### src/rtl/rs232_rx_pkg.sv
//============================================================================
// Module   : rs232_rx_pkg
// Purpose  : Shared definitions for the RS-232 receiver (and usable by the
//            matching transmitter): default line/clock rates, receiver
//            state encoding and the odd-parity helper.
// Revision : 1.0 - initial release
//============================================================================
`default_nettype none

package rs232_rx_pkg;

    // Default operating point: 9600 baud from a 50 MHz system clock.
    localparam int c_default_baud  = 9600;
    localparam int c_default_reloj = 50_000_000;

    // Minimum width of the bit-cell counter (5208 cycles needs 13 bits).
    localparam int c_min_cnt_w = 13;

    typedef enum logic [2:0] {
        IDLE   = 3'd0,
        START  = 3'd1,
        DATA   = 3'd2,
        PARITY = 3'd3,
        STOP   = 3'd4
    } rx_state_t;

    // Parity bit value that makes (data ones + parity bit) odd.
    function automatic logic odd_parity(input logic [7:0] data);
        return ~^data;
    endfunction

endpackage

`default_nettype wire

### src/rtl/rs232_rx_if.sv
//============================================================================
// Module   : rs232_rx_if
// Purpose  : Serial line and received-byte bundle of the RS-232 receiver.
//   RX   : serial line, idle high (driven by the line side)
//   D    : last received byte
//   RDY  : one-cycle pulse, D/PERR/FERR updated
//   PERR : parity error of last frame
//   FERR : framing error of last frame
//   BUSY : frame reception in progress
//   master = receiver, slave = line driver / byte consumer
// Revision : 1.0 - initial release
//============================================================================
`default_nettype none

interface rs232_rx_if;
    logic       RX;
    logic [7:0] D;
    logic       RDY;
    logic       PERR;
    logic       FERR;
    logic       BUSY;

    modport master (
        input  RX,
        output D, RDY, PERR, FERR, BUSY
    );

    modport slave (
        output RX,
        input  D, RDY, PERR, FERR, BUSY
    );
endinterface

`default_nettype wire

### src/rtl/rs232_rx_baud_tick.sv
//============================================================================
// Module   : rs232_rx_baud_tick
// Purpose  : Bit-cell timer. Counts 0..CONTA-1 while enabled and flags the
//            half-cell and full-cell points.
//   clk, reset : system clock, asynchronous active-high reset
//   i_clr      : synchronous clear of the counter (wins over i_en)
//   i_en       : count enable
//   o_half     : counter at CONTA/2-1
//   o_full     : counter at CONTA-1 (counter wraps to 0 next cycle)
// Revision : 1.0 - initial release
//============================================================================
`default_nettype none

module rs232_rx_baud_tick
    import rs232_rx_pkg::*;
#(
    parameter int CONTA = 5208
) (
    input  wire logic clk,
    input  wire logic reset,
    input  wire logic i_clr,
    input  wire logic i_en,
    output logic      o_half,
    output logic      o_full
);

    localparam int c_w = ($clog2(CONTA) > c_min_cnt_w) ? $clog2(CONTA) : c_min_cnt_w;

    localparam logic [c_w-1:0] c_half_last = c_w'(CONTA / 2 - 1);
    localparam logic [c_w-1:0] c_full_last = c_w'(CONTA - 1);
    localparam logic [c_w-1:0] c_one       = c_w'(1);

    logic [c_w-1:0] r_k;

    always_ff @(posedge clk or posedge reset) begin
        if (reset) begin
            r_k <= '0;
        end else if (i_clr) begin
            r_k <= '0;
        end else if (i_en) begin
            r_k <= (r_k == c_full_last) ? '0 : r_k + c_one;
        end
    end

    assign o_half = i_en && (r_k == c_half_last);
    assign o_full = i_en && (r_k == c_full_last);

endmodule

`default_nettype wire

### src/rtl/rs232_rx.sv
//============================================================================
// Module   : rs232_rx
// Purpose  : RS-232 UART receiver, 8 data bits LSB first, odd parity, one
//            stop bit. RX is synchronised, a start edge is validated at
//            mid-cell and every following bit is sampled mid-cell.
//   clk    : system clock
//   reset  : asynchronous, active-high reset
//   rx_bus : rs232_rx_if.master (RX in; D, RDY, PERR, FERR, BUSY out)
// Revision : 1.0 - initial release
//============================================================================
`default_nettype none

module rs232_rx
    import rs232_rx_pkg::*;
#(
    parameter int BAUD_RATE = c_default_baud,
    parameter int RELOJ     = c_default_reloj
) (
    input  wire logic   clk,
    input  wire logic   reset,
    rs232_rx_if.master  rx_bus
);

    localparam int CONTA = RELOJ / BAUD_RATE;

    logic       r_rx_meta;
    logic       r_rx_s;
    logic       r_rx_p;

    rx_state_t  r_state;
    logic [7:0] r_shift;
    logic [2:0] r_bitcnt;
    logic       r_perr_n;

    logic [7:0] r_d;
    logic       r_rdy;
    logic       r_perr;
    logic       r_ferr;
    logic       r_busy;

    logic       w_half;
    logic       w_full;
    logic       w_clr;
    logic       w_en;

    // Two-stage synchroniser plus one history stage for edge detection.
    always_ff @(posedge clk or posedge reset) begin
        if (reset) begin
            r_rx_meta <= 1'b1;
            r_rx_s    <= 1'b1;
            r_rx_p    <= 1'b1;
        end else begin
            r_rx_meta <= rx_bus.RX;
            r_rx_s    <= r_rx_meta;
            r_rx_p    <= r_rx_s;
        end
    end

    // The counter is held at zero in IDLE and re-zeroed at the start-bit
    // mid-point so that every later full tick lands mid-cell. The other
    // state changes happen on a full tick, where the counter wraps anyway.
    assign w_clr = (r_state == IDLE) || ((r_state == START) && w_half);
    assign w_en  = (r_state != IDLE);

    rs232_rx_baud_tick #(
        .CONTA (CONTA)
    ) u_baud_tick (
        .clk    (clk),
        .reset  (reset),
        .i_clr  (w_clr),
        .i_en   (w_en),
        .o_half (w_half),
        .o_full (w_full)
    );

    always_ff @(posedge clk or posedge reset) begin
        if (reset) begin
            r_state  <= IDLE;
            r_shift  <= 8'h00;
            r_bitcnt <= 3'd0;
            r_perr_n <= 1'b0;
            r_d      <= 8'h00;
            r_rdy    <= 1'b0;
            r_perr   <= 1'b0;
            r_ferr   <= 1'b0;
            r_busy   <= 1'b0;
        end else begin
            r_rdy <= 1'b0;
            case (r_state)
                IDLE: begin
                    // Only a high-to-low transition starts a frame, so a
                    // line held low never retriggers.
                    if (r_rx_p && !r_rx_s) begin
                        r_state <= START;
                        r_busy  <= 1'b1;
                    end
                end
                START: begin
                    if (w_half) begin
                        if (!r_rx_s) begin
                            r_state  <= DATA;
                            r_bitcnt <= 3'd0;
                        end else begin
                            r_state <= IDLE;
                            r_busy  <= 1'b0;
                        end
                    end
                end
                DATA: begin
                    if (w_full) begin
                        r_shift  <= {r_rx_s, r_shift[7:1]};
                        r_bitcnt <= r_bitcnt + 3'd1;
                        if (r_bitcnt == 3'd7) begin
                            r_state <= PARITY;
                        end
                    end
                end
                PARITY: begin
                    if (w_full) begin
                        r_perr_n <= (r_rx_s != odd_parity(r_shift));
                        r_state  <= STOP;
                    end
                end
                STOP: begin
                    // Returning to IDLE at mid-stop-bit leaves half a cell
                    // to catch a back-to-back start edge.
                    if (w_full) begin
                        r_d     <= r_shift;
                        r_perr  <= r_perr_n;
                        r_ferr  <= ~r_rx_s;
                        r_rdy   <= 1'b1;
                        r_busy  <= 1'b0;
                        r_state <= IDLE;
                    end
                end
                default: begin
                    r_state <= IDLE;
                    r_busy  <= 1'b0;
                end
            endcase
        end
    end

    assign rx_bus.D    = r_d;
    assign rx_bus.RDY  = r_rdy;
    assign rx_bus.PERR = r_perr;
    assign rx_bus.FERR = r_ferr;
    assign rx_bus.BUSY = r_busy;

endmodule

`default_nettype wire

### src/flat_wrapper.sv
// flat-port wrapper written by rule: the top's interface ports become plain ports
module rs232_rx_flat import rs232_rx_pkg::*;
#(
    parameter int BAUD_RATE = c_default_baud,
    parameter int RELOJ     = c_default_reloj
)
  (clk, reset, rx_bus_RX, rx_bus_D, rx_bus_RDY, rx_bus_PERR, rx_bus_FERR, rx_bus_BUSY);
  rs232_rx_if rx_bus_i ();
  input  wire logic clk;
  input  wire logic reset;
  input wire logic [$bits(rx_bus_i.RX)-1:0] rx_bus_RX;
  output wire logic [$bits(rx_bus_i.D)-1:0] rx_bus_D;
  output wire logic [$bits(rx_bus_i.RDY)-1:0] rx_bus_RDY;
  output wire logic [$bits(rx_bus_i.PERR)-1:0] rx_bus_PERR;
  output wire logic [$bits(rx_bus_i.FERR)-1:0] rx_bus_FERR;
  output wire logic [$bits(rx_bus_i.BUSY)-1:0] rx_bus_BUSY;
  assign rx_bus_i.RX = rx_bus_RX;
  assign rx_bus_D = rx_bus_i.D;
  assign rx_bus_RDY = rx_bus_i.RDY;
  assign rx_bus_PERR = rx_bus_i.PERR;
  assign rx_bus_FERR = rx_bus_i.FERR;
  assign rx_bus_BUSY = rx_bus_i.BUSY;
  rs232_rx #(.BAUD_RATE(BAUD_RATE), .RELOJ(RELOJ)) u_core (.clk(clk), .reset(reset), .rx_bus(rx_bus_i));
endmodule
### config.mk
export PLATFORM = asap7
export DESIGN_NAME = rs232_rx_flat
export DESIGN_NICKNAME = d
export VERILOG_FILES = /design/src/rtl/rs232_rx_pkg.sv /design/src/rtl/rs232_rx_if.sv /design/src/rtl/rs232_rx_baud_tick.sv /design/src/rtl/rs232_rx.sv /design/src/flat_wrapper.sv
export SDC_FILE = /design/constraint.sdc
export NUM_CORES = 1
export LEC_CHECK = 0
export BUFFER_PORTS_ARGS = -buffer_cell BUFx3_ASAP7_75t_R
export CAP_MARGIN = 20
export CORE_ASPECT_RATIO = 1.2
export CORE_UTILIZATION = 49
export CORNER = TC
export CTS_BUF_LIST = BUFx2_ASAP7_75t_R BUFx4_ASAP7_75t_R BUFx8_ASAP7_75t_R
export DETAILED_ROUTE_END_ITERATION = 10
export GPL_TIMING_DRIVEN = 0
export PLACE_DENSITY = 0.68
export REMOVE_ABC_BUFFERS = 1
export SLEW_MARGIN = 30
export SYNTH_ARGS = -nofsm -noshare
export SYNTH_HDL_FRONTEND = slang
export SYNTH_SLANG_ARGS = --single-unit
### constraint.sdc
# times in ps, capacitances in fF
create_clock -name clk -period 410 [get_ports clk]
set_input_delay 82 -clock clk [delete_from_list [all_inputs] [get_ports clk]]
set_output_delay 82 -clock clk [all_outputs]
set_load 3 [all_outputs]
==> flow_metrics.tcl, run 1 <==
set metrics [dict create \
    crit_type "reg2reg" \
    ctsHtreeMaxLevel 2 \
    ys_seq_area_frac 0.501 \
    hold_class "in2reg" \
    cts_hold_buf 0 \
    synth_area_um2 32.5 \
    synth_top_area_share 0.501 \
    endpoint_kind "register" \
    pin_count 15 \
    hold_viol 0 \
    drt_first_pass_iters 2 \
    leakage_nw 28.5 \
    die_h_um 10.9 \
    critical_path.max_fanout 19 \
    post_drt_wl_per_cell_um 1.42 \
    antennaDiodeCount 0 \
    cts_setup_buffers 0 \
    drive_above_1_share 0.261 \
    startpoint_type "register" \
    core_area_um2 63.9 \
    fin_ws_ps 48.0 \
    slowest_delay_ps 97 \
    power.density_nw_per_um2 6790 \
    dp_slack_ps 56.9 \
    wirelength_um 487 \
    route.vias.total 2006 \
    status "completed" \
    num_rows 32 \
    finClkSkew_ps 5.82 \
    clk_pin_slew_ps 41 \
    grt_pass1_wl_um 841 \
    worst_pin_slew_ps 162 \
    cts-root-buf "BUFx2" \
    ys_warn_count 1 \
    chipWidth_um 9.44 \
    required_ps 450 \
    min_period_ps 362 \
    syn_inst 220 \
    cts-resized-gates 0 \
    via_per_inst 5.83 \
    crit_chain "NOR3x1 > AND5x1 > AND3x1 > OR2x2 > OA21x2" \
    fp.dieArea_um2 103 \
    slew_viol_final 0 \
    grt_max_degree 20 \
    drv_cap 0 \
    fmax_mhz 2760 \
    gr-usage-all-layers 0.0624 \
    post-synth-top-area-cell "DFFASRHQNx1" \
    syn_avg_cell_area_um2 0.148 \
    synth_area_leaders "DFFASRHQNx1 (50%), NAND2x1 (7.8%), AND3x1 (6.2%)" \
    r2r_setup_slack_ps 48 \
    cpMaxStageDelayCell "AND3x1" \
    setup-violations-final 0 \
    cts.path.max_buffers 2 \
    tns_ps 0 \
    cts_tree "built" \
    drcViolationCount 0 \
    drt_iter0_markers 27 \
    dp_hpwl_um 373 \
    clkLatencyLatePin_ps 56 \
    syn_to_final_growth_pct 16.8 \
    rsz0062_at_grt "false" \
    gp_congestion 0.521 \
    portBuffers 14 \
    cts_buffers 5 \
    ys_types 28 \
    maxSlewHeadroom 0.495 \
    start_util 0.509 \
    vdd_ir_drop_max_v 0.00185 \
    cts_sinks 43 \
    grt_pass1_vias 1957 \
    cp.arrival_ps 402 \
    postRouteAntennaNets 0 \
    nNetsFinal 282 \
    final.period_utilization 0.883 \
    yosys_register_bits 43 \
    gr-total-overflow 0 \
]
[kinds of logic after synthesis]
group           after synthesis  share of synthesized area
xor+xnor                     10                     0.0497
buf+inv                      35                     0.0542
compound gates               34                      0.118
flops                        43                      0.501
simple gates                 97                      0.276
other cells                   1                    0.00134
[worst max-delay path: cells and delay by family (launching register included)]
family,cells,cell delay [ps]
compound gates,1,22
flops,1,95
simple gates,4,223
[per-layer routing]
layer / wire length [um] / track usage / up-vias
M7: 0 / 0 / -
M6: 0 / 0 / 0
M5: 11 / 0.0213 / 0
M4: 25 / 0.0176 / 14
M3: 270 / 0.139 / 71
M2: 179 / 0.124 / 1129
M1: - / - / 792
[registers in the layout, indices dropped and copies added (netlist names)]
name                    cells
u_core.u_baud_tick.r_k     13
u_core.r_shift              8
u_core.rx_bus.D             8
u_core.r_bitcnt             3
u_core.r_state              3
u_core.r_perr_n             1
u_core.r_rx_meta            1
u_core.r_rx_p               1
u_core.r_rx_s               1
u_core.rx_bus.BUSY          1
u_core.rx_bus.FERR          1
u_core.rx_bus.PERR          1
u_core.rx_bus.RDY           1
[power breakdown]
part	internal (mW)	total (mW)	leakage (nW)	switching (mW)
registers	0.104	0.132	6.57	0.0276
clock network	0.0158	0.0582	0.597	0.0424
logic	0.0344	0.0682	21.4	0.0337
[cells in the final DEF (no fill, tap or decap), types with 7 or more instances in the layout]
cell type	synthesis	layout
NAND2x1	29	29
AOI21x1	8	8
OA21x2	13	13
AND3x1	23	23
AO21x1	7	7
DFFASRHQNx1	43	43
INVx1	29	28
BUFx3	1	14
TIEHIx1	1	43
AND2x2	16	16
[final cells by class]
cell class	instances	area, um2
clock buffer	5	0.365
clock inverter	3	0.233
tap	64	1.87
timing repair buffer	16	1.66
fill	384	25.9
inverter	29	1.28
multi-input combinational	141	14.4
tie	43	1.88
sequential	43	16.3
[Yosys cell counts]
library cell,count
NAND3x1,2
XNOR2x2,6
INVx1,29
BUFx3,1
DFFASRHQNx1,43
AND4x1,4
OR3x1,6
BUFx4f,1
OA22x2,1
NOR2x1,3
AND5x1,3
TIEHIx1,1
OA21x2,13
BUFx2,4
NAND2x1,29
OAI21x1,3
XNOR2x1,1
NOR3x1,1
OR4x1,1
AO21x1,7
AOI21x1,8
OR2x2,6
AND2x4,1
AND3x1,23
AND2x2,16
OR5x1,2
XOR2x2,3
AO31x2,2
[path summary, 6_finish.rpt]
| kind | from | to | cells past startpoint |
|---|---|---|---|
| setup / recovery | u_core.u_baud_tick.r_k[0] | u_core.rx_bus.FERR | 5 |
| hold / removal | rx_bus_RX | u_core.r_rx_meta | 1 |
| setup reg to reg | u_core.u_baud_tick.r_k[0] | u_core.rx_bus.FERR | 5 |
| hold reg to reg | u_core.r_rx_meta | u_core.r_rx_s | 1 |
| max in group asynchronous | reset | u_core.r_rx_meta | 3 |
| min in group asynchronous | reset | u_core.rx_bus.PERR | 2 |
[through the flow]
step | utilization | power (mW) | instances | hold slack [ps] | cell area (um2)
3_5_place_dp | 0.586 | 0.203 | 336 | 47.7 | 37.4
6_report | 0.595 | 0.258 | 344 | 16.6 | 38.0
3_3_place_gp | 0.578 | 0.201 | 334 | 47.0 | 37.0
5_1_grt | 0.595 | 0.268 | 344 | 12.4 | 38.0
4_1_cts | 0.595 | 0.259 | 344 | 15.4 | 38.0
2_1_floorplan | - | 0.191 | 256 | 46.6 | 33.9
(Power assumes the default switching activity.)
==> inputs of run 2 (changes only) <==
ABC_AREA = 1   (was unset)
==> run 2 against run 1 <==
  * Critical path depth up 2
  * Maximum frequency up 17%
  * Highest routed layer unchanged
  * Combinational power up 86%
==> flow_metrics.tcl, run 2 <==
set metrics [dict create \
    r2r_setup_slack_ps 100 \
    m4_length_um 25 \
    drv_cap 0 \
    crit_chain "NOR2x2 > NAND2x2 > NOR2x2 > NAND2x2 > INVx4 > NAND2x2 > AO21x2" \
    post-synth-top-area-cell "DFFASRHQNx1" \
    cp.arrival_ps 349 \
    postRouteAntennaNets 0 \
    synthFlopType "DFFASRHQNx1" \
    leakage_nw 29.0 \
    startpoint "u_core.u_baud_tick.r_k[0]" \
    slowest_delay_ps 83 \
    dp_slack_ps 103 \
    synth_area_leaders "DFFASRHQNx1 (45%), NOR2x1 (8.9%), INVx1 (5.9%)" \
    critical_path.max_fanout 21 \
    synth_area_um2 36.3 \
    syn_inst 259 \
    pin_count 15 \
    grt_use_m4 0.0183 \
    clkLatencyLatePin_ps 55 \
    place_inst 380 \
    cpMaxStageDelayCell "DFFASRHQNx1" \
    vdd_ir_drop_max_v 0.00189 \
    fin_ws_ps 99.5 \
    post_drt_wl_per_cell_um 1.33 \
    fillers 415 \
    grt_busiest_layer "M2" \
    r2r_cells 7 \
    required_ps 449 \
    crit_buf_inv 1 \
    setup-violations-final 0 \
    cts_buffers 5 \
    cts-root-buf "BUFx2" \
    tns_ps 0 \
    final_cell_mix "INVx1 (48), DFFASRHQNx1 (43), TIEHIx1 (43)" \
    fmax_mhz 3220 \
    endpoint "u_core.rx_bus.D[2]" \
    cts_tree "built" \
    ys_warn_count 1 \
    grt_pass1_vias 1985 \
    cts_setup_buffers 0 \
    top_register "u_core.u_baud_tick.r_k" \
    fp.dieArea_um2 113 \
    dp_hpwl_um 396 \
    cts_sinks 43 \
    cp_common_cell "NAND2x2" \
    drcViolationCount 0 \
    wirelength_m2_um 206 \
    start_util 0.508 \
    crit_type "reg2reg" \
    instances_no_fill 387 \
    cp_top_family "simple AND/OR/NAND/NOR gates" \
    worst_pin_slew_ps 97.2 \
    drive_above_1_share 0.223 \
    largest_reg_flops 13 \
    maxSlewHeadroom 0.696 \
    finClkSkew_ps 5.18 \
    worstSetupPathDepth 7 \
    p_total_mw 0.290 \
    syn_avg_cell_area_um2 0.140 \
    endpoint_kind "register" \
    portBuffers 14 \
    rsz0062_at_grt "false" \
    grt_pass1_wl_um 871 \
    ctsHtreeMaxLevel 2 \
    gp_congestion 0.544 \
    grt_max_degree 22 \
    gr-usage-all-layers 0.0592 \
    whs_ps 18.4 \
    drt_iter0_markers 10 \
    core_area_um2 71.4 \
    syn_to_final_growth_pct 14.5 \
    grt_util_m3 0.121 \
    hold_class "in2reg" \
    synthArstFlopShare 1.00 \
    regArea_um2 16.3 \
    yosys_register_bits 43 \
    status "completed" \
    synth_common_cells "INVx1 (49), DFFASRHQNx1 (43), NOR2x1 (37)" \
    route.vias.total 2094 \
    final_common_cell "INVx1" \
    num_rows 34 \
    gr-total-overflow 0 \
    multi_input_area_um2 16.8 \
    cts.path.max_buffers 2 \
    gr-usage-m2 0.132 \
    chipWidth_um 9.85 \
    ys_types 25 \
    clk_pin_slew_ps 40 \
    slew_viol_final 0 \
    via_per_inst 5.41 \
    drt_first_pass_iters 2 \
    startpoint_type "register" \
    min_period_ps 310 \
    power.density_nw_per_um2 6980 \
    die_h_um 11.4 \
    ys_seq_area_frac 0.450 \
    cts_hold_buf 0 \
    hold_viol 0 \
    antennaDiodeCount 0 \
    cts-resized-gates 0 \
    timing.rr.end "u_core.rx_bus.D[2]" \
    post-synth-top-count-cell "INVx1" \
    final.period_utilization 0.757 \
    synth_top_area_share 0.450 \
    rr_startpoint "u_core.u_baud_tick.r_k[0]" \
    nNetsFinal 322 \
    wirelength_um 513 \
    wl_m3_um 269 \
]
## run 2: cell count changes in the layout (fill, tap and decap cells not counted), sizes merged, moves of 5 or more
cell,previous run,this run
OAI21,3,17
AND3,23,11
OA21,13,0
NAND3,2,8
OR2,6,1
INV,32,56
XOR2,3,12
XNOR2,7,1
AND2,17,9
OR3,6,0
AO21,7,21
NOR2,3,41
## run 2: metrics by stage
stage	utilization	cell area [um2]
after detailed placement	0.574	41.0
after global routing	0.582	41.5
after CTS	0.582	41.5
after global placement	0.569	40.6
after floorplan	-	37.4
final	0.582	41.5
## run 2: worst min path at each step
stage | start | slack [ps] | endpoint | cells past startpoint
final | rx_bus_RX | 18 | u_core.r_rx_meta | 1
after global routing | rx_bus_RX | 14 | u_core.r_rx_meta | 1
after CTS | rx_bus_RX | 17 | u_core.r_rx_meta | 1
after detailed placement | u_core.r_rx_meta | 48 | u_core.r_rx_s | 1
after global placement | u_core.r_rx_meta | 48 | u_core.r_rx_s | 1
after floorplan | u_core.r_rx_meta | 47 | u_core.r_rx_s | 1
## run 2: cell families (layout without fill, tap and decap cells)
| group | after synthesis | after routing | share of synthesized area |
|---|---|---|---|
| flip-flops | 43 | 43 | 0.450 |
| AND/OR/NAND/NOR | 100 | 100 | 0.279 |
| AO/OA/AOI/OAI | 43 | 43 | 0.126 |
| XOR/XNOR | 13 | 13 | 0.0575 |
| buffers and inverters | 59 | 77 | 0.0873 |
| other | 1 | 43 | 0.00121 |
## run 2: per-layer routing
layer / up-vias / part of all wire
M3: 54 / 0.52
M4: 12 / 0.049
M2: 1168 / 0.40
M5: 0 / 0.021
M7: - / 0
M6: 0 / 0
M1: 860 / -
## run 2: where the power goes
part	switching [mW]	internal, mW
Combinational	0.0839	0.0433
Clock	0.0405	0.0148
Sequential	0.0154	0.0921
## run 2: final cells by class
type | count | area share
multi-input combinational | 156 | 0.403
tap | 68 | 0.0478
sequential | 43 | 0.393
clock inverter | 2 | 0.00386
timing repair buffer | 16 | 0.0386
clock buffer | 5 | 0.00878
tie | 43 | 0.0453
inverter | 54 | 0.0597
==> inputs of run 3 (changes only) <==
clock period = 294 ps   (was 410 ps; I/O delays follow)
==> run 3 against run 2 <==
  * Routed wire length is 4.1% higher
  * Highest routed layer unchanged
  * Sequential share of layout area is 1.2 points lower
  * Critical path depth stayed put
  * Largest power group unchanged
  * Maximum frequency is 8.9% higher
  * Cell count is 3.4% higher
  * Clock skew is 0.28 ps higher
  * Critical endpoint is now u_core.rx_bus.D[1]
==> flow_metrics.tcl, run 3 (synthesized netlist as in run 2, its figures left out) <==
set metrics [dict create \
    finClkSkew_ps 5.46 \
    postPlaceCellArea_um2 41.0 \
    antennaDiodeCount 0 \
    whs_ps 7.28 \
    setup-violations-final 0 \
    wirelength_um 534 \
    wl_m3_um 283 \
    required_ps 334 \
    place_inst 380 \
    drive_above_1_share 0.256 \
    maxSlewHeadroom 0.771 \
    vdd_ir_drop_max_v 0.00290 \
    slew_viol_final 0 \
    final_common_cell "INVx1" \
    drcViolationCount 0 \
    drt_first_pass_iters 2 \
    cts_tree "built" \
    power.density_nw_per_um2 9880 \
    grt_pass1_vias 2029 \
    rsz0062_at_grt "false" \
    route.vias.total 2152 \
    cp.arrival_ps 325 \
    nNetsFinal 335 \
    pin_count 15 \
    r2r_cells 7 \
    status "completed" \
    dp_hpwl_um 396 \
    drv_cap 0 \
    leakage_nw 31.4 \
    fillers 419 \
    cts_sinks 43 \
    portBuffers 14 \
    clk_pin_slew_ps 40 \
    fp.dieArea_um2 113 \
    start_util 0.508 \
    critical_path.max_fanout 11 \
    rr_startpoint "u_core.u_baud_tick.r_k[1]" \
    postRouteAntennaNets 0 \
    grt_pass1_wl_um 897 \
    endpoint_kind "register" \
    wirelength_m2_um 216 \
    design_area_um2 42.8 \
    gp_congestion 0.544 \
    crit_type "reg2reg" \
    top_register "u_core.u_baud_tick.r_k" \
    highest_layer "M5" \
    syn_to_final_growth_pct 18.1 \
    gr-usage-all-layers 0.0611 \
    fmax_mhz 3510 \
    instances_no_fill 400 \
    cts.path.max_buffers 2 \
    timing.rr.end "u_core.rx_bus.D[1]" \
    cts_buffers 5 \
    post_drt_wl_per_cell_um 1.34 \
    p_total_mw 0.423 \
    num_rows 34 \
    ctsHtreeMaxLevel 2 \
    grt_max_degree 18 \
    clkLatencyLatePin_ps 55 \
    drt_iter0_markers 16 \
    cts-root-buf "BUFx2" \
    largest_reg_flops 13 \
    core_area_um2 71.4 \
    min_period_ps 285 \
    startpoint_type "register" \
    r2r_setup_slack_ps 9 \
    final_cell_mix "INVx1 (48), DFFASRHQNx1 (43), TIEHIx1 (43)" \
    die_h_um 11.4 \
    gr-total-overflow 0 \
    hold_viol 0 \
    final.period_utilization 0.970 \
    m4_length_um 22 \
    worst_pin_slew_ps 73.3 \
    chipWidth_um 9.85 \
    hold_class "in2async" \
    via_per_inst 5.38 \
]
-- run 3: cell types whose count changed in the layout (fill, tap and decap cells not counted) --
cell,previous run,this run
BUFx3,14,23
BUFx6f,1,3
AND3x1,11,10
AND3x2,0,1
BUFx2,5,6
NAND2x2,4,5
-- run 3: layer usage --
metal	GRT usage	vias to the layer above
M5	0.0175	0
M2	0.137	1204
M7	0	-
M3	0.125	49
M6	0	0
M4	0.0179	12
M1	-	887
-- run 3: worst max path at each step --
stage / startpoint / end / slack, ps / cells after the start
after floorplan: u_core.u_baud_tick.r_k[0] / u_core.rx_bus.D[0] / 12 / 8
after global placement: u_core.u_baud_tick.r_k[0] / u_core.rx_bus.D[7] / -11 / 8
after detailed placement: u_core.u_baud_tick.r_k[0] / u_core.rx_bus.D[7] / -13 / 8
after CTS: u_core.u_baud_tick.r_k[0] / u_core.rx_bus.D[1] / 1 / 7
after global routing: u_core.r_state[0] / u_core.u_baud_tick.r_k[11] / 0.5 / 8
final: u_core.u_baud_tick.r_k[1] / u_core.rx_bus.D[1] / 9 / 7
-- run 3: worst max-delay path, stage by stage, from the launching register on --
cell,delay (ps)
DFFASRHQNx1,80
NOR2x2,28
NAND2x2,25
NOR2x2,20
NAND2x2,31
INVx4,19
NAND2x2,33
AO21x2,31
-- run 3: what timing repair did --
action / 4_1_cts / 5_1_grt
setup buffers: 6 / 5
gates resized for setup: 1 / 1
cloned: 1 / 0
hold endpoints to repair: 1 / 0
endpoints found under the setup margin: 17 / 30
pin swaps: 1 / 2
hold buffers: 1 / 0
-- run 3: cell type report --
cell class | instances | area (um2) | area share
flip-flops and latches | 43 | 16.3 | 0.381
inverters | 54 | 2.48 | 0.0579
multi-input cells | 157 | 16.9 | 0.395
tie cells | 43 | 1.88 | 0.0439
clock buffers | 5 | 0.365 | 0.00851
repair buffers | 28 | 2.76 | 0.0643
well taps | 68 | 1.98 | 0.0463
clock inverters | 2 | 0.160 | 0.00374
-- run 3: through the flow --
step,util,worst slack [ps],TNS (ps)
6_report,0.600,8.92,0
3_3_place_gp,0.569,-10.7,-110
5_1_grt,0.600,0.491,0
4_1_cts,0.593,1.40,0
3_5_place_dp,0.574,-12.7,-125
2_1_floorplan,-,12.4,0
-- run 3: power breakdown --
part / switching [mW] / internal [mW] / total (mW)
clock: 0.0567 / 0.0206 / 0.0773
combinational: 0.125 / 0.0747 / 0.200
sequential: 0.0174 / 0.128 / 0.146
total: 0.199 / 0.224 / 0.423
